===== src/rtl/gam_connection_scheduler_pkg.sv =====
// Shared sizing, connection-entry layout and scheduler states for the GAM
// connection scheduler.
package gam_connection_scheduler_pkg;

  localparam int CLASS_COUNT = 4;
  localparam int NODE_COUNT  = 8;
  localparam int AGE_MAX     = 3;
  localparam int AGE_W       = 8;

  localparam int CLASS_W = $clog2(CLASS_COUNT);
  localparam int NODE_W  = $clog2(NODE_COUNT);

  typedef struct packed {
    logic             presence;
    logic [AGE_W-1:0] age;
  } conn_entry_t;

  typedef enum logic [3:0] {
    ST_IDLE,
    ST_ERR,
    ST_LINK_W1,
    ST_LINK_W2,
    ST_AGE_RD,
    ST_AGE_CHK,
    ST_AGE_WR1,
    ST_AGE_WR2,
    ST_PR_RD,
    ST_PR_CHK,
    ST_PR_WR,
    ST_ROW_END
  } state_t;

  // Index 0 is reserved in both the class and node spaces.
  function automatic logic idx_ok(input int unsigned v, input int unsigned count);
    return (v != 0) && (v < count);
  endfunction

endpackage


===== src/rtl/gam_conn_age_sat.sv =====
// Saturating edge-age incrementer plus the prune expiry compare.
module gam_conn_age_sat
  import gam_connection_scheduler_pkg::*;
(
  input  logic [AGE_W-1:0] age,
  output logic [AGE_W-1:0] age_inc,
  output logic             age_expired
);

  assign age_inc     = (age == '1) ? age : age + 1'b1;
  assign age_expired = (age >= AGE_W'(AGE_MAX));

endmodule


===== src/rtl/gam_connection_scheduler.sv =====
// Owns the single-port GAM connection RAM: serialises learning edge updates
// and the post-learning prune sweep, and reports isolated nodes.
module gam_connection_scheduler
  import gam_connection_scheduler_pkg::*;
(
  input  logic               clk,
  input  logic               rst,
  input  logic               learn_valid,
  output logic               learn_ready,
  input  logic [CLASS_W-1:0] learn_class,
  input  logic [NODE_W-1:0]  learn_node1,
  input  logic [NODE_W-1:0]  learn_node2,
  input  logic               learning_done,
  output logic               busy,
  output logic               err,
  output logic               prune_done,
  output logic               mem_en,
  output logic               mem_we,
  output logic [CLASS_W-1:0] mem_class,
  output logic [NODE_W-1:0]  mem_row,
  output logic [NODE_W-1:0]  mem_col,
  output logic [AGE_W:0]     mem_wdata,
  input  logic [AGE_W:0]     mem_rdata,
  output logic               inv_we,
  output logic [CLASS_W-1:0] inv_class,
  output logic [NODE_W-1:0]  inv_node
);

  localparam logic [NODE_W:0]  LAST_NODE  = (NODE_W+1)'(NODE_COUNT - 1);
  localparam logic [CLASS_W:0] LAST_CLASS = (CLASS_W+1)'(CLASS_COUNT - 1);

  state_t             state_q, state_d;
  logic [CLASS_W-1:0] cls_q, cls_d;
  logic [NODE_W-1:0]  n1_q, n1_d, n2_q, n2_d;
  // One bit wider than the index so the compare against the last index never wraps.
  logic [NODE_W:0]    idx_q, idx_d, row_q, row_d, live_q, live_d;
  logic [CLASS_W:0]   pcls_q, pcls_d;
  logic [AGE_W-1:0]   age_q, age_d;
  logic               ld_q, prune_pending_q, prune_pending_d;

  conn_entry_t      rd_entry;
  logic [AGE_W-1:0] age_inc;
  logic             age_expired;
  logic             ld_rise, accept, legal, learn_skip;

  assign rd_entry = mem_rdata;
  assign ld_rise  = learning_done & ~ld_q;
  assign accept   = learn_valid & learn_ready;
  assign legal    = idx_ok(32'(learn_class), CLASS_COUNT) &&
                    idx_ok(32'(learn_node1), NODE_COUNT) &&
                    idx_ok(32'(learn_node2), NODE_COUNT) &&
                    (learn_node1 != learn_node2);
  assign learn_skip = (idx_q == {1'b0, n1_q}) || (idx_q == {1'b0, n2_q});

  gam_conn_age_sat u_age_sat (
    .age         (rd_entry.age),
    .age_inc     (age_inc),
    .age_expired (age_expired)
  );

  // NOTE: sequential state uses non-blocking assignments only, so every
  // register samples the pre-edge value of every other register.
  always_ff @(posedge clk) begin
    if (rst) begin
      state_q         <= ST_IDLE;
      cls_q           <= '0;
      n1_q            <= '0;
      n2_q            <= '0;
      idx_q           <= '0;
      row_q           <= '0;
      live_q          <= '0;
      pcls_q          <= '0;
      age_q           <= '0;
      ld_q            <= 1'b0;
      prune_pending_q <= 1'b0;
    end else begin
      state_q         <= state_d;
      cls_q           <= cls_d;
      n1_q            <= n1_d;
      n2_q            <= n2_d;
      idx_q           <= idx_d;
      row_q           <= row_d;
      live_q          <= live_d;
      pcls_q          <= pcls_d;
      age_q           <= age_d;
      ld_q            <= learning_done;
      prune_pending_q <= prune_pending_d;
    end
  end

  // NOTE: every signal written here gets a default first, so no path can
  // leave one unassigned and infer a latch.
  always_comb begin
    state_d         = state_q;
    cls_d           = cls_q;
    n1_d            = n1_q;
    n2_d            = n2_q;
    idx_d           = idx_q;
    row_d           = row_q;
    live_d          = live_q;
    pcls_d          = pcls_q;
    age_d           = age_q;
    prune_pending_d = prune_pending_q | ld_rise;
    learn_ready     = (state_q == ST_IDLE) & ~prune_pending_q & ~learning_done & ~rst;
    busy            = (state_q != ST_IDLE);
    err             = 1'b0;
    prune_done      = 1'b0;
    mem_en          = 1'b0;
    mem_we          = 1'b0;
    mem_class       = '0;
    mem_row         = '0;
    mem_col         = '0;
    mem_wdata       = '0;
    inv_we          = 1'b0;
    inv_class       = '0;
    inv_node        = '0;

    case (state_q)
      ST_IDLE: begin
        if (prune_pending_q) begin
          pcls_d  = (CLASS_W+1)'(1);
          row_d   = (NODE_W+1)'(1);
          idx_d   = (NODE_W+1)'(1);
          live_d  = '0;
          state_d = ST_PR_RD;
        end else if (accept) begin
          cls_d   = learn_class;
          n1_d    = learn_node1;
          n2_d    = learn_node2;
          state_d = legal ? ST_LINK_W1 : ST_ERR;
        end
      end
      ST_ERR: begin
        err     = 1'b1;
        state_d = ST_IDLE;
      end
      ST_LINK_W1: begin
        {mem_en, mem_we} = 2'b11;
        {mem_class, mem_row, mem_col} = {cls_q, n1_q, n2_q};
        mem_wdata = {1'b1, AGE_W'(0)};
        state_d   = ST_LINK_W2;
      end
      ST_LINK_W2: begin
        {mem_en, mem_we} = 2'b11;
        {mem_class, mem_row, mem_col} = {cls_q, n2_q, n1_q};
        mem_wdata = {1'b1, AGE_W'(0)};
        idx_d     = (NODE_W+1)'(1);
        state_d   = ST_AGE_RD;
      end
      ST_AGE_RD: begin
        if (learn_skip) begin
          idx_d   = idx_q + 1'b1;
          state_d = (idx_q == LAST_NODE) ? ST_IDLE : ST_AGE_RD;
        end else begin
          mem_en  = 1'b1;
          {mem_class, mem_row, mem_col} = {cls_q, n1_q, idx_q[NODE_W-1:0]};
          state_d = ST_AGE_CHK;
        end
      end
      ST_AGE_CHK: begin
        if (rd_entry.presence) begin
          age_d   = age_inc;
          state_d = ST_AGE_WR1;
        end else begin
          idx_d   = idx_q + 1'b1;
          state_d = (idx_q == LAST_NODE) ? ST_IDLE : ST_AGE_RD;
        end
      end
      ST_AGE_WR1: begin
        {mem_en, mem_we} = 2'b11;
        {mem_class, mem_row, mem_col} = {cls_q, n1_q, idx_q[NODE_W-1:0]};
        mem_wdata = {1'b1, age_q};
        state_d   = ST_AGE_WR2;
      end
      ST_AGE_WR2: begin
        {mem_en, mem_we} = 2'b11;
        {mem_class, mem_row, mem_col} = {cls_q, idx_q[NODE_W-1:0], n1_q};
        mem_wdata = {1'b1, age_q};
        idx_d     = idx_q + 1'b1;
        state_d   = (idx_q == LAST_NODE) ? ST_IDLE : ST_AGE_RD;
      end
      ST_PR_RD: begin
        mem_en  = 1'b1;
        {mem_class, mem_row, mem_col} =
          {pcls_q[CLASS_W-1:0], row_q[NODE_W-1:0], idx_q[NODE_W-1:0]};
        state_d = ST_PR_CHK;
      end
      ST_PR_CHK: begin
        if (rd_entry.presence && age_expired) begin
          age_d   = rd_entry.age;
          state_d = ST_PR_WR;
        end else begin
          if (rd_entry.presence) live_d = live_q + 1'b1;
          idx_d   = idx_q + 1'b1;
          state_d = (idx_q == LAST_NODE) ? ST_ROW_END : ST_PR_RD;
        end
      end
      ST_PR_WR: begin
        {mem_en, mem_we} = 2'b11;
        {mem_class, mem_row, mem_col} =
          {pcls_q[CLASS_W-1:0], row_q[NODE_W-1:0], idx_q[NODE_W-1:0]};
        mem_wdata = {1'b0, age_q};
        idx_d     = idx_q + 1'b1;
        state_d   = (idx_q == LAST_NODE) ? ST_ROW_END : ST_PR_RD;
      end
      ST_ROW_END: begin
        inv_we    = (live_q == '0);
        inv_class = pcls_q[CLASS_W-1:0];
        inv_node  = row_q[NODE_W-1:0];
        idx_d     = (NODE_W+1)'(1);
        live_d    = '0;
        state_d   = ST_PR_RD;
        if (row_q == LAST_NODE) begin
          row_d = (NODE_W+1)'(1);
          if (pcls_q == LAST_CLASS) begin
            prune_done      = 1'b1;
            prune_pending_d = ld_rise;
            state_d         = ST_IDLE;
          end else begin
            pcls_d = pcls_q + 1'b1;
          end
        end else begin
          row_d = row_q + 1'b1;
        end
      end
      default: state_d = ST_IDLE;
    endcase
  end

endmodule

===== config.mk =====
export PLATFORM = ihp-sg13g2
export DESIGN_NAME = gam_connection_scheduler
export DESIGN_NICKNAME = d
export VERILOG_FILES = /design/src/rtl/gam_connection_scheduler_pkg.sv /design/src/rtl/gam_conn_age_sat.sv /design/src/rtl/gam_connection_scheduler.sv
export SDC_FILE = /design/constraint.sdc
export NUM_CORES = 1
export LEC_CHECK = 0
export ABC_AREA = 1
export CORE_UTILIZATION = 55
export DETAILED_ROUTE_END_ITERATION = 8
export DONT_BUFFER_PORTS = 1
export PLACE_DENSITY = 0.72
export RECOVER_POWER = 25
export SYNTH_ARGS = -nofsm -noshare
export SYNTH_HDL_FRONTEND = slang
export SYNTH_SLANG_ARGS = --single-unit

===== constraint.sdc =====
create_clock -name clk -period 1.8 [get_ports clk]
set_input_delay 0.18 -clock clk [delete_from_list [all_inputs] [get_ports clk]]
set_output_delay 0.18 -clock clk [all_outputs]
set_load 0.005 [all_outputs]

# Yosys cells after proc, flatten, opt, wreduce, memory -nomap -nowiden

Cells that the tools add are included.

Add/sub/neg operators: 5
Order comparisons: 1
Eq/ne operators: 28
Muxes and demuxes: 50
Bitwise logic cells: 10
Reduce and logical (&&, ||, !) cells: 32

Operators by type and width:

| operator                                                               | count |
|---|---|
| 4-bit two-way mux                                                      | 12 |
| 4-bit case mux with 11 select lines                                    | 1 |
| 3-bit two-way mux                                                      | 9 |
| 9-bit case mux with 3 select lines                                     | 1 |
| 4-bit by 3-bit equality test with 1-bit output (second input constant) | 6 |
| 8-bit two-way mux                                                      | 3 |
| 4-bit case mux with 6 select lines                                     | 1 |
| 2-bit != test (second input constant)                                  | 9 |
| 4-bit equality test (second input constant)                            | 4 |
| 8-bit case mux with 2 select lines                                     | 1 |
| 3-bit case mux with 5 select lines                                     | 1 |
| 2-bit OR reduction                                                     | 7 |
| 4-bit by 1-bit adder with 4-bit output (second input constant)         | 3 |
| 3-bit case mux with 4 select lines                                     | 1 |
| 4-bit case mux with 3 select lines                                     | 1 |
| 1-bit two-way mux                                                      | 10 |
| 2-bit two-way mux                                                      | 5 |
| 3-bit nonzero test                                                     | 3 |
| 8-bit by 1-bit adder with 8-bit output (second input constant)         | 1 |
| 4-bit by 2-bit equality test with 1-bit output (second input constant) | 2 |
| 4-bit by 3-bit equality test with 1-bit output                         | 2 |
| 8-bit equality test (second input constant)                            | 1 |
| 8-bit by 2-bit >= comparator with 1-bit output (second input constant) | 1 |
| 4-bit zero test                                                        | 2 |
| other kinds (25)                                                       | 39 |

Bits in registers: 37
Input port bits: 21
Logic and storage cells: 137

# Longest topological paths before layout

Gate-level depths: netlist (run 1).

Word-level depth: 8
Depth in mapped cells: 12
Mapped depth without buffers: 12

# Hierarchy

Synthesis (run 1) repeated with hierarchy kept, for this count alone.

Cell total of the unflattened synthesis: 365
Area, all modules: 4673.9 um^2

Modules (own cells, without submodules):

| module                   | times used | cells an instance | area each (um^2) | sequential area each (um^2) |
|---|---|---|---|---|
| gam_connection_scheduler | 1          | 336               | 4410.8           | 1812.6 |
| gam_conn_age_sat         | 1          | 29                | 263.1            | 0.0 |

# Least setup slack after synthesis (run 1)

No wires, ideal clock.

Path type: register to register
Start point: reg state_q[1]
End point: reg age_q[6]
Library setup time: 0.123 ns
Arrival time: 0.966 ns
Data required time: 1.677 ns
Path slack: 0.711 ns
Stages on the path, launching flop included: 10
Buffers on the path: 0
Clock period less this slack: 1.089 ns
Cells stage by stage: dfrbpq_1 -> nor2_2 -> nand2_2 -> nand2b_2 -> nor3_2 -> nand3_1 -> nor2_2 -> nand2_1 -> nand2_1 -> a21oi_2

Cells in the longest elaborated chain, start to end: 3

Ends and longest elaborated chain:

| item                                                                                         | line                            | source |
|---|---|---|
| start: declaration                                                                           | gam_connection_scheduler.sv:32  | `state_t state_q, state_d;` |
| start signal: assignment                                                                     | gam_connection_scheduler.sv:77  | `state_q <= state_d;` |
| 4-bit equality test / 4-bit by 3-bit equality test with 1-bit output (equally long branches) | gam_connection_scheduler.sv:118 | `case (state_q)` |
| 2-bit != test (no line) / 2-bit nonzero test (equally long branches)                         | --                              |  |
| 3-bit AND reduction (no line)                                                                | --                              |  |
| end signal: assignment                                                                       | gam_connection_scheduler.sv:85  | `age_q <= age_d;` |
| end: declaration                                                                             | gam_connection_scheduler.sv:38  | `logic [AGE_W-1:0] age_q, age_d;` |

Several ways; a longest one is shown, not always the timed one.
A chain may end at the register's enable or synchronous reset.

# Worst setup path in the final report (run 1)

Start point: reg state_q[1]
End point: out inv_node[0]

Cells in the longest elaborated chain, start to end: 2

Ends and longest elaborated chain:

| item                | line                            | source |
|---|---|---|
| 4-bit equality test | gam_connection_scheduler.sv:118 |  |
| 3-bit two-way mux   | gam_connection_scheduler.sv:118 |  |
| end: declaration    | gam_connection_scheduler.sv:26  | `output logic [NODE_W-1:0] inv_node` |

No other way between the ends.

==> results of run 1 <==
-- stage by stage --
stage	util [%]	power, mW	instances	hold WS [ps]	area [µm²]
3_5_place_dp	61.4	2.00	392	243	4820
5_1_grt	63.4	2.51	406	24.1	4970
2_1_floorplan	-	1.86	389	238	4810
6_report	63.4	2.36	406	43.5	4970
3_3_place_gp	61.4	2.00	392	241	4820
4_1_cts	63.3	2.38	404	1.90	4970
-- flip-flops by register name (all words and copies together), names as in the netlist --
name,count
age_q,8
pcls_q,3
n1_q,3
state_q,4
cls_q,2
live_q,4
ld_q,1
row_q,4
idx_q,4
prune_pending_q,1
n2_q,3
-- layer usage --
layer / track usage (%) / part of all wire, % / wire [µm] / vias to the layer above
Metal5: 0 / 0 / 0 / -
Metal2: 20.3 / 54 / 4770 / 1030
Metal3: 11.8 / 44 / 3840 / 39
Metal1: - / - / - / 1233
Metal4: 0 / 1.6 / 140 / 0
-- power by group --
part	internal, mW	switching (mW)
registers	1.26	0.0820
logic	0.230	0.418
clock network	0.188	0.191
-- area by class of cell --
class / count / area (µm²) / share of cell area [%]
Sequential cell: 37 / 1810 / 36.4
Tie cell: 37 / 269 / 5.40
Clock inverter: 3 / 16.3 / 0.328
Clock buffer: 9 / 131 / 2.63
Timing Repair Buffer: 11 / 98.0 / 1.97
Inverter: 49 / 287 / 5.76
Multi-Input combinational cell: 260 / 2360 / 47.5
-- worst register-to-register path, stage delays in order (launching register included) --
cell and delay [ps]:
dfrbpq_1 260, nor2_1 140, nand2_1 210, inv_1 70
nand2_1 130, nor2b_2 100, nand2_1 170, buf_1 180
o21ai_1 110
-- cell usage in the layout, fill, tap and decap left out, drive strengths merged --
cell type	instances
nor2	57
tiehi	37
a21o	2
nand3b	3
o21ai	20
xor2	1
nand3	24
nor2b	14
buf	18
dfrbpq	37
nand2	60
xnor2	15
inv	52
nor4	2
nand2b	11
nor3	9
nand4	9
a22oi	3
a21oi	25
dlygate4sd3	2
and2	2
a221oi	3
-- cells by family (layout without fill, tap and decap cells) --
group	Yosys count	in the layout	synth area share, %
buf+inv	55	72	7.58
xor+xnor	16	16	5.10
other cells	1	37	0.159
compound gates	53	53	11.4
simple gates	191	191	35.9
flops	37	37	39.8
-- repair_timing --
item / 4_1_cts / 5_1_grt
hold endpoints to repair: 0 / 8
setup buffers: 0 / 0
hold buffers: 0 / 2
-- path summary, 6_finish.rpt --
kind | from | endpoint | slack (ps) | depth (start not counted)
hold / removal | learning_done | ld_q | 40 | 1
hold reg to reg | pcls_q[2] | pcls_q[2] | 280 | 1
setup / recovery | state_q[1] | inv_node[0] | 290 | 5
setup reg to reg | state_q[3] | n1_q[1] | 300 | 8
==> key figures, run 1 <==
Outcome
  – Run status: complete, no violations

Drt
  – Initial DRC count: 102
  – Pre-antenna DRT Iters: 4
  – Routed WL: 8750 µm
  – DRC viols: 0
  – Vias per cell: 5.67
  – Routed Antenna Nets: 0
  – Detailed-route wire length per cell: 21.6 µm
  – Vias: 2,302

Final layout
  – Layout cell share with drive strength beyond 1: 7.14%
  – Fin nets: 426
  – Layout fillers: 438
  – Area delta synth->final: 9.29%
  – N_diodes: 0

Placed design
  – Setup WS pre-CTS: 453 ps
  – Buffers on Ports: 0
  – Final HPWL DP: 7040 µm
  – Final Wtd Congestion: 0.520

Clock tree
  – Max clock buf depth: 2
  – Sink Count: 37
  – H-tree Lvls: 3
  – Post_cts resized: 0
  – CTS clock-pin slew for the worst setup and hold paths: 40 ps
  – TritonCTS clock tree: built
  – CTS Buf Count: 9
  – Clock Latency Late Sink: 230 ps
  – CTS root buffer: buf_4

Setup path
  – Crit start category: flop
  – Largest stage delay, worst path: 260 ps
  – Crit Path Class: flop to output pin
  – Worst-path fanout max: 8
  – Crit-path cells: nand2_1 -> nor2_1 -> inv_2 -> buf_1 -> nor2_1
  – CP required: 1620 ps
  – Crit-path slowest cell: nor2_1
  – CP Data Arrival Time: 1330 ps
  – Worst path most repeated cell: nor2_1
  – CP bufs+invs: 2
  – Crit path max-delay family: simple AND/OR/NAND/NOR gates
  – Crit end category: output pin

STA
  – Period utilization: 83.8%
  – Fmax: 0.663 GHz
  – Actual slew at the worst max-slew pin: 256 ps
  – Clk_skew: 6.01 ps
  – Worst rel slew slack: 89.8%
  – Final min period: 1510 ps
  – Total negative setup slack: 0 ps
  – Hold Vio Cnt, Final: 0
  – RSZ-0062 raised after global routing: false
  – Min setup slack post-route: 291 ps
  – Slew Limit Fails: 0
  – Setup-failing EPs final: 0
  – Max-fanout violation count: 0

Global routing
  – First-pass GRT wire length: 13,600 µm
  – Initial antenna violation count: 0
  – GRT Total Usage: 7.77%
  – Largest net degree at the start of global routing: 16
  – GR Overflow Total: 0
  – Number of global-route vias before repair: 2,231

Logic synthesis
  – Ranking of synthesized cells by area: dfrbpq_1, nand2_1, nor2_1
  – Most common cell in the netlist: nand2_1
  – FF+latch count, synth: 37
  – Gate Count Post-Synth: 353
  – Yosys warnings: 1
  – Yosys top cell area share: 39.8%
  – Synth area leader: dfrbpq_1
  – Mapped Area: 4550 µm²
  – Avg Cell Area, Syn: 12.9 µm²
  – Synth cell types: 30
  – Post-synth top cells: nand2_1, nor2_1, inv_1, dfrbpq_1, nand3_1
  – Top_reg_cell synth: dfrbpq_1
  – Sequential share of the synthesized area: 39.8%

Power and ir drop
  – Lkg Pwr: 194 nW
  – PD cells: 476 nW/µm²
  – Max IR drop VDD: 4160 µV

Floorplan
  – Die ar.: 15,900 µm²
  – Die H: 126 µm
  – Tap cells: 0
  – Initial Util: 58.0%
  – Core area: 7850 µm²
  – Die span in x: 126 µm
  – Row count: 23
  – # IOs: 50

Hold path
  – Hold/Removal Path Class: primary input to flop

Flow run
  – Max Cap Violations: 0
(Power assumes the default switching activity.)
==> run 2, diff against run 1 <==
==> constraint.sdc (replaced) <==
create_clock -name clk -period 1.4 [get_ports clk]
set_input_delay 0.14 -clock clk [delete_from_list [all_inputs] [get_ports clk]]
set_output_delay 0.14 -clock clk [all_outputs]
set_load 0.005 [all_outputs]
==> run 2 against run 1 <==
Cell count rose by 3.9%. Via count is 1.7% higher. Wire length up 4.9%. Die area did not move. Count of clock-buffer cells in the layout is the same. Combinational power increased by 42%. Cell area is 3.5% higher. Critical path type is now flop to flop. Largest power group unchanged.
==> key figures, run 2 (synthesis gave the netlist of run 1 again) <==
Placed design
  – Buffers on Ports: 0
  – DP Cell Count: 397
  – Cell Area, Placed: 4860 µm²
  – Final Wtd Congestion: 0.488
  – Final HPWL DP: 7290 µm

Drt
  – Vias per cell: 5.55
  – Detailed-route wire length per cell: 21.8 µm
  – WL Metal2: 4800 µm
  – Metal3 WL post-DR: 4010 µm
  – Vias: 2,342
  – Routed length on Metal4: 367 µm
  – DRC viols: 0
  – Routed Antenna Nets: 0
  – Pre-antenna DRT Iters: 4
  – Initial DRC count: 113
  – Routed WL: 9180 µm

STA
  – Fmax: 0.773 GHz
  – Actual slew at the worst max-slew pin: 317 ps
  – Clk_skew: 5.01 ps
  – Worst rel slew slack: 87.3%
  – Slew Limit Fails: 0
  – Period utilization: 92.4%
  – Setup-failing EPs final: 0
  – Hold Vio Cnt, Final: 0
  – Fin Hold WS: 19.9 ps
  – Final min period: 1290 ps
  – Total negative setup slack: 0 ps
  – Max-fanout violation count: 0

Final layout
  – Non-filler cells, final: 422
  – Fin nets: 442
  – Largest Register: age_q
  – N_diodes: 0
  – Layout fillers: 447
  – Core Util, Final: 65.6%
  – Layout cell share with drive strength beyond 1: 11.8%
  – Max FFs per register: 8
  – Area delta synth->final: 13.2%
  – Area of the multi-input gates: 2400 µm²
  – Most frequent cells in the layout: nand2_1, nor2_1, inv_1, tiehi, dfrbpq_1
  – Design area: 5150 µm²
  – Most common cell after layout, fill and taps aside: nand2_1
  – Register area: 1830 µm²

Setup path
  – Worst path most repeated cell: nor2_1
  – Crit end category: flop
  – R2R Path Start: state_q[0]
  – Worst-path fanout max: 5
  – Worst R2R Path Depth: 10
  – CP bufs+invs: 2
  – Crit path max-delay family: simple AND/OR/NAND/NOR gates
  – Crit Path Class: flop to flop
  – Crit start category: flop
  – Reg2Reg Setup Slack: 110 ps
  – Crit-path slowest cell: dfrbpq_1
  – R2R Path End: idx_q[1]
  – Largest stage delay, worst path: 240 ps
  – CP required: 1510 ps
  – CP Data Arrival Time: 1400 ps
  – Crit-path cells: nand2_2 -> nor2_1 -> inv_1 -> nand3_1 -> nor2_1 -> nor2_2 -> nand3_1 -> inv_1 -> nor2_1 -> nor2_1

Floorplan
  – Row count: 23
  – Initial Util: 58.0%
  – Tap cells: 0
  – Core area: 7850 µm²
  – # IOs: 50
  – Die span in x: 126 µm
  – Die ar.: 15,900 µm²
  – Die H: 126 µm

Global routing
  – Initial antenna violation count: 0
  – GR Overflow Total: 0
  – First-pass GRT wire length: 14,100 µm
  – Number of global-route vias before repair: 2,305
  – Largest net degree at the start of global routing: 12
  – GRT Total Usage: 8.06%

Clock tree
  – Clock Latency Late Sink: 230 ps
  – CTS Buf Count: 9
  – Max clock buf depth: 2
  – CTS root buffer: buf_4
  – TritonCTS clock tree: built
  – H-tree Lvls: 3
  – CTS clock-pin slew for the worst setup and hold paths: 40 ps
  – Sink Count: 37

Flow run
  – Max Cap Violations: 0

Power and ir drop
  – Lkg Pwr: 183 nW
  – PD cells: 611 nW/µm²
  – Max IR drop VDD: 4820 µV

Hold path
  – Hold endpoint: n1_q[1]
  – Hold/Removal Path Class: primary input to flop
  – Hold Path Depth: 2
  – Hold_sp: learn_node1[1]

Outcome
  – Run status: complete, no violations
run 2: how the worst max path moves through the flow:
| stage | end | from | cells past startpoint |
|---|---|---|---|
| floorplan | age_q[6] | state_q[1] | 9 |
| global placement | mem_wdata[4] | state_q[3] | 5 |
| detailed placement | age_q[7] | state_q[3] | 10 |
| CTS | mem_row[2] | idx_q[1] | 8 |
| global route | mem_col[1] | idx_q[1] | 8 |
| finish | idx_q[1] | state_q[0] | 10 |
run 2: layer usage:
| layer | share of wire, % | vias to the layer above | global-route usage [%] |
|---|---|---|---|
| Metal5 | 0.13 | - | 0 |
| Metal4 | 4.0 | 2 | 0.150 |
| Metal3 | 44 | 57 | 13.0 |
| Metal2 | 52 | 1011 | 20.0 |
| Metal1 | - | 1272 | - |
run 2: layout make-up:
type                            instances  share of cell area [%]
Clock buffer                            9                    2.54
Clock inverter                          3                   0.317
Inverter                               49                    5.53
Multi-Input combinational cell        260                    46.6
Sequential cell                        37                    35.6
Tie cell                               37                    5.21
Timing Repair Buffer                   27                    4.19
run 2: metrics by stage:
step / setup slack (ps) / power (mW)
after floorplan: 311 / 2.39
after global placement: 140 / 2.59
after detailed placement: 102 / 2.61
after CTS: 22.4 / 3.12
after global routing: -0.467 / 3.31
final: 106 / 3.14
run 2: report_power, final:
part	switching, mW	internal [mW]
clock network	0.253	0.242
logic	0.576	0.342
registers	0.105	1.63
total	0.934	2.21
run 2: what timing repair did:
| action | 4_1_cts | 5_1_grt |
|---|---|---|
| hold endpoints to repair | 11 | 1 |
| setup endpoints to repair | 14 | 13 |
| setup buffers | 1 | 9 |
| hold buffers | 1 | 1 |
| resized for setup | 4 | 12 |
| pin swaps | 0 | 2 |
==> run 3, diff against run 2 <==
--- a/config.mk
+++ b/config.mk
@@ -10,7 +10,6 @@
 export DETAILED_ROUTE_END_ITERATION = 8
 export DONT_BUFFER_PORTS = 1
 export PLACE_DENSITY = 0.72
-export RECOVER_POWER = 25
 export SYNTH_ARGS = -nofsm -noshare
 export SYNTH_HDL_FRONTEND = slang
 export SYNTH_SLANG_ARGS = --single-unit
==> run 3 against run 2 <==
Cell count is the same. Count of clock-buffer cells in the layout is the same. Sequential power is essentially flat. Via count grew 0.13%. Worst setup slack gained 2.8 ps. Largest power group unchanged.
==> key figures, run 3 (synthesis gave the netlist of run 1 again) <==
Outcome
  – Run status: complete, no violations

Final layout
  – Largest Register: age_q
  – N_diodes: 0
  – Core Util, Final: 65.7%
  – Fin nets: 442
  – Most common cell after layout, fill and taps aside: nand2_1
  – Max FFs per register: 8
  – Area delta synth->final: 13.4%
  – Layout fillers: 445
  – Layout cell share with drive strength beyond 1: 12.6%
  – Most frequent cells in the layout: nand2_1, nor2_1, inv_1, tiehi, dfrbpq_1

Floorplan
  – Initial Util: 58.0%
  – Core area: 7850 µm²
  – Die span in x: 126 µm
  – Die H: 126 µm
  – # IOs: 50
  – Row count: 23
  – Tap cells: 0
  – Die ar.: 15,900 µm²

STA
  – Total negative setup slack: 0 ps
  – Clk_skew: 5.75 ps
  – Fmax: 0.774 GHz
  – Setup-failing EPs final: 0
  – Hold Vio Cnt, Final: 0
  – Worst rel slew slack: 87.3%
  – Final min period: 1290 ps
  – Slew Limit Fails: 0
  – Period utilization: 92.2%
  – Max-fanout violation count: 0
  – Actual slew at the worst max-slew pin: 317 ps

Clock tree
  – TritonCTS clock tree: built
  – Clock Latency Late Sink: 230 ps
  – CTS Buf Count: 9
  – Sink Count: 37
  – Max clock buf depth: 2
  – CTS root buffer: buf_4
  – H-tree Lvls: 3
  – CTS clock-pin slew for the worst setup and hold paths: 40 ps

Drt
  – Vias per cell: 5.56
  – Routed length on Metal4: 364 µm
  – Vias: 2,345
  – Metal3 WL post-DR: 4030 µm
  – DRC viols: 0
  – Routed WL: 9180 µm
  – Routed Antenna Nets: 0
  – Initial DRC count: 112
  – Detailed-route wire length per cell: 21.8 µm
  – Pre-antenna DRT Iters: 4
  – WL Metal2: 4780 µm
  – Top Metal Used: Metal4

Setup path
  – CP required: 1510 ps
  – Reg2Reg Setup Slack: 110 ps
  – Crit Path Class: flop to flop
  – Worst-path fanout max: 7
  – R2R Path End: age_q[7]
  – Worst R2R Path Depth: 10
  – Crit start category: flop
  – Crit end category: flop
  – CP Data Arrival Time: 1400 ps
  – R2R Path Start: state_q[0]

Power and ir drop
  – PD cells: 611 nW/µm²
  – Max IR drop VDD: 5790 µV
  – Total power: 3.15 mW
  – Lkg Pwr: 183 nW

Hold path
  – Hold endpoint: n1_q[1]
  – Hold Path Depth: 2
  – Hold_sp: learn_node1[1]
  – Hold/Removal Path Class: primary input to flop

Global routing
  – GRT Total Usage: 8.06%
  – First-pass GRT wire length: 14,100 µm
  – Initial antenna violation count: 0
  – GR Overflow Total: 0
  – Largest net degree at the start of global routing: 12
  – Number of global-route vias before repair: 2,305

Placed design
  – Buffers on Ports: 0
  – Final HPWL DP: 7290 µm
  – Final Wtd Congestion: 0.488

Flow run
  – Max Cap Violations: 0
run 3: cell count changes in the layout (fill, tap and decap cells not counted):
cell     delta
inv_1       -1
inv_2       +1
nand2_1     -1
nand2_2     +1
nor2_1      -1
nor2_2      +1
run 3: worst max path at each step:
stage                          start            to  slack [ps]  depth (start not counted)
final                     state_q[0]      age_q[7]         110                         10
after global routing        idx_q[1]    mem_col[1]        -0.5                          8
after CTS                   idx_q[1]    mem_row[2]          20                          8
after detailed placement  state_q[3]      age_q[7]         100                         10
after global placement    state_q[3]  mem_wdata[4]         140                          5
after floorplan           state_q[1]      age_q[6]         310                          9
run 3: through the flow:
stage | std cells | area (µm²) | setup slack, ps | hold slack (ps)
after floorplan | 389 | 4810 | 311 | 198
after global placement | 397 | 4860 | 140 | 206
after detailed placement | 397 | 4860 | 102 | 205
after CTS | 411 | 5040 | 22.4 | 2.68
after global routing | 422 | 5160 | -0.467 | 10.3
final | 422 | 5160 | 109 | 20.1
run 3: layout make-up:
| type | count | area (µm²) | share of cell area [%] |
|---|---|---|---|
| Clock buffer | 9 | 131 | 2.53 |
| Clock inverter | 3 | 16.3 | 0.317 |
| Inverter | 49 | 287 | 5.56 |
| Multi-Input combinational cell | 260 | 2410 | 46.7 |
| Sequential cell | 37 | 1830 | 35.5 |
| Tie cell | 37 | 269 | 5.21 |
| Timing Repair Buffer | 27 | 216 | 4.19 |
run 3: metal layers:
layer	global-route usage [%]	vias up
Metal5	0	-
Metal4	0.150	0
Metal3	13.0	58
Metal2	20.0	1016
Metal1	-	1271
run 3: worst max-delay path: stages, from the launching register on:
cell	delay, ps
dfrbpq_1	250
inv_4	50
nor2_2	100
nand2_2	120
nor2b_1	100
nand2_1	90
and2_2	130
inv_4	50
buf_1	130
o21ai_1	90
nor2_1	60
run 3: where the power goes:
part | total [mW] | internal (mW) | switching, mW
Clock | 0.495 | 0.242 | 0.253
Combinational | 0.926 | 0.345 | 0.581
Sequential | 1.73 | 1.63 | 0.106
run 3: what timing repair did:
action                                 4_1_cts  5_1_grt
setup endpoints to repair                   14       13
hold buffers                                 1        1
endpoints found under the hold margin       11        1
setup buffers                                1        9
resized for setup                            4       12
pin swaps                                    0        2
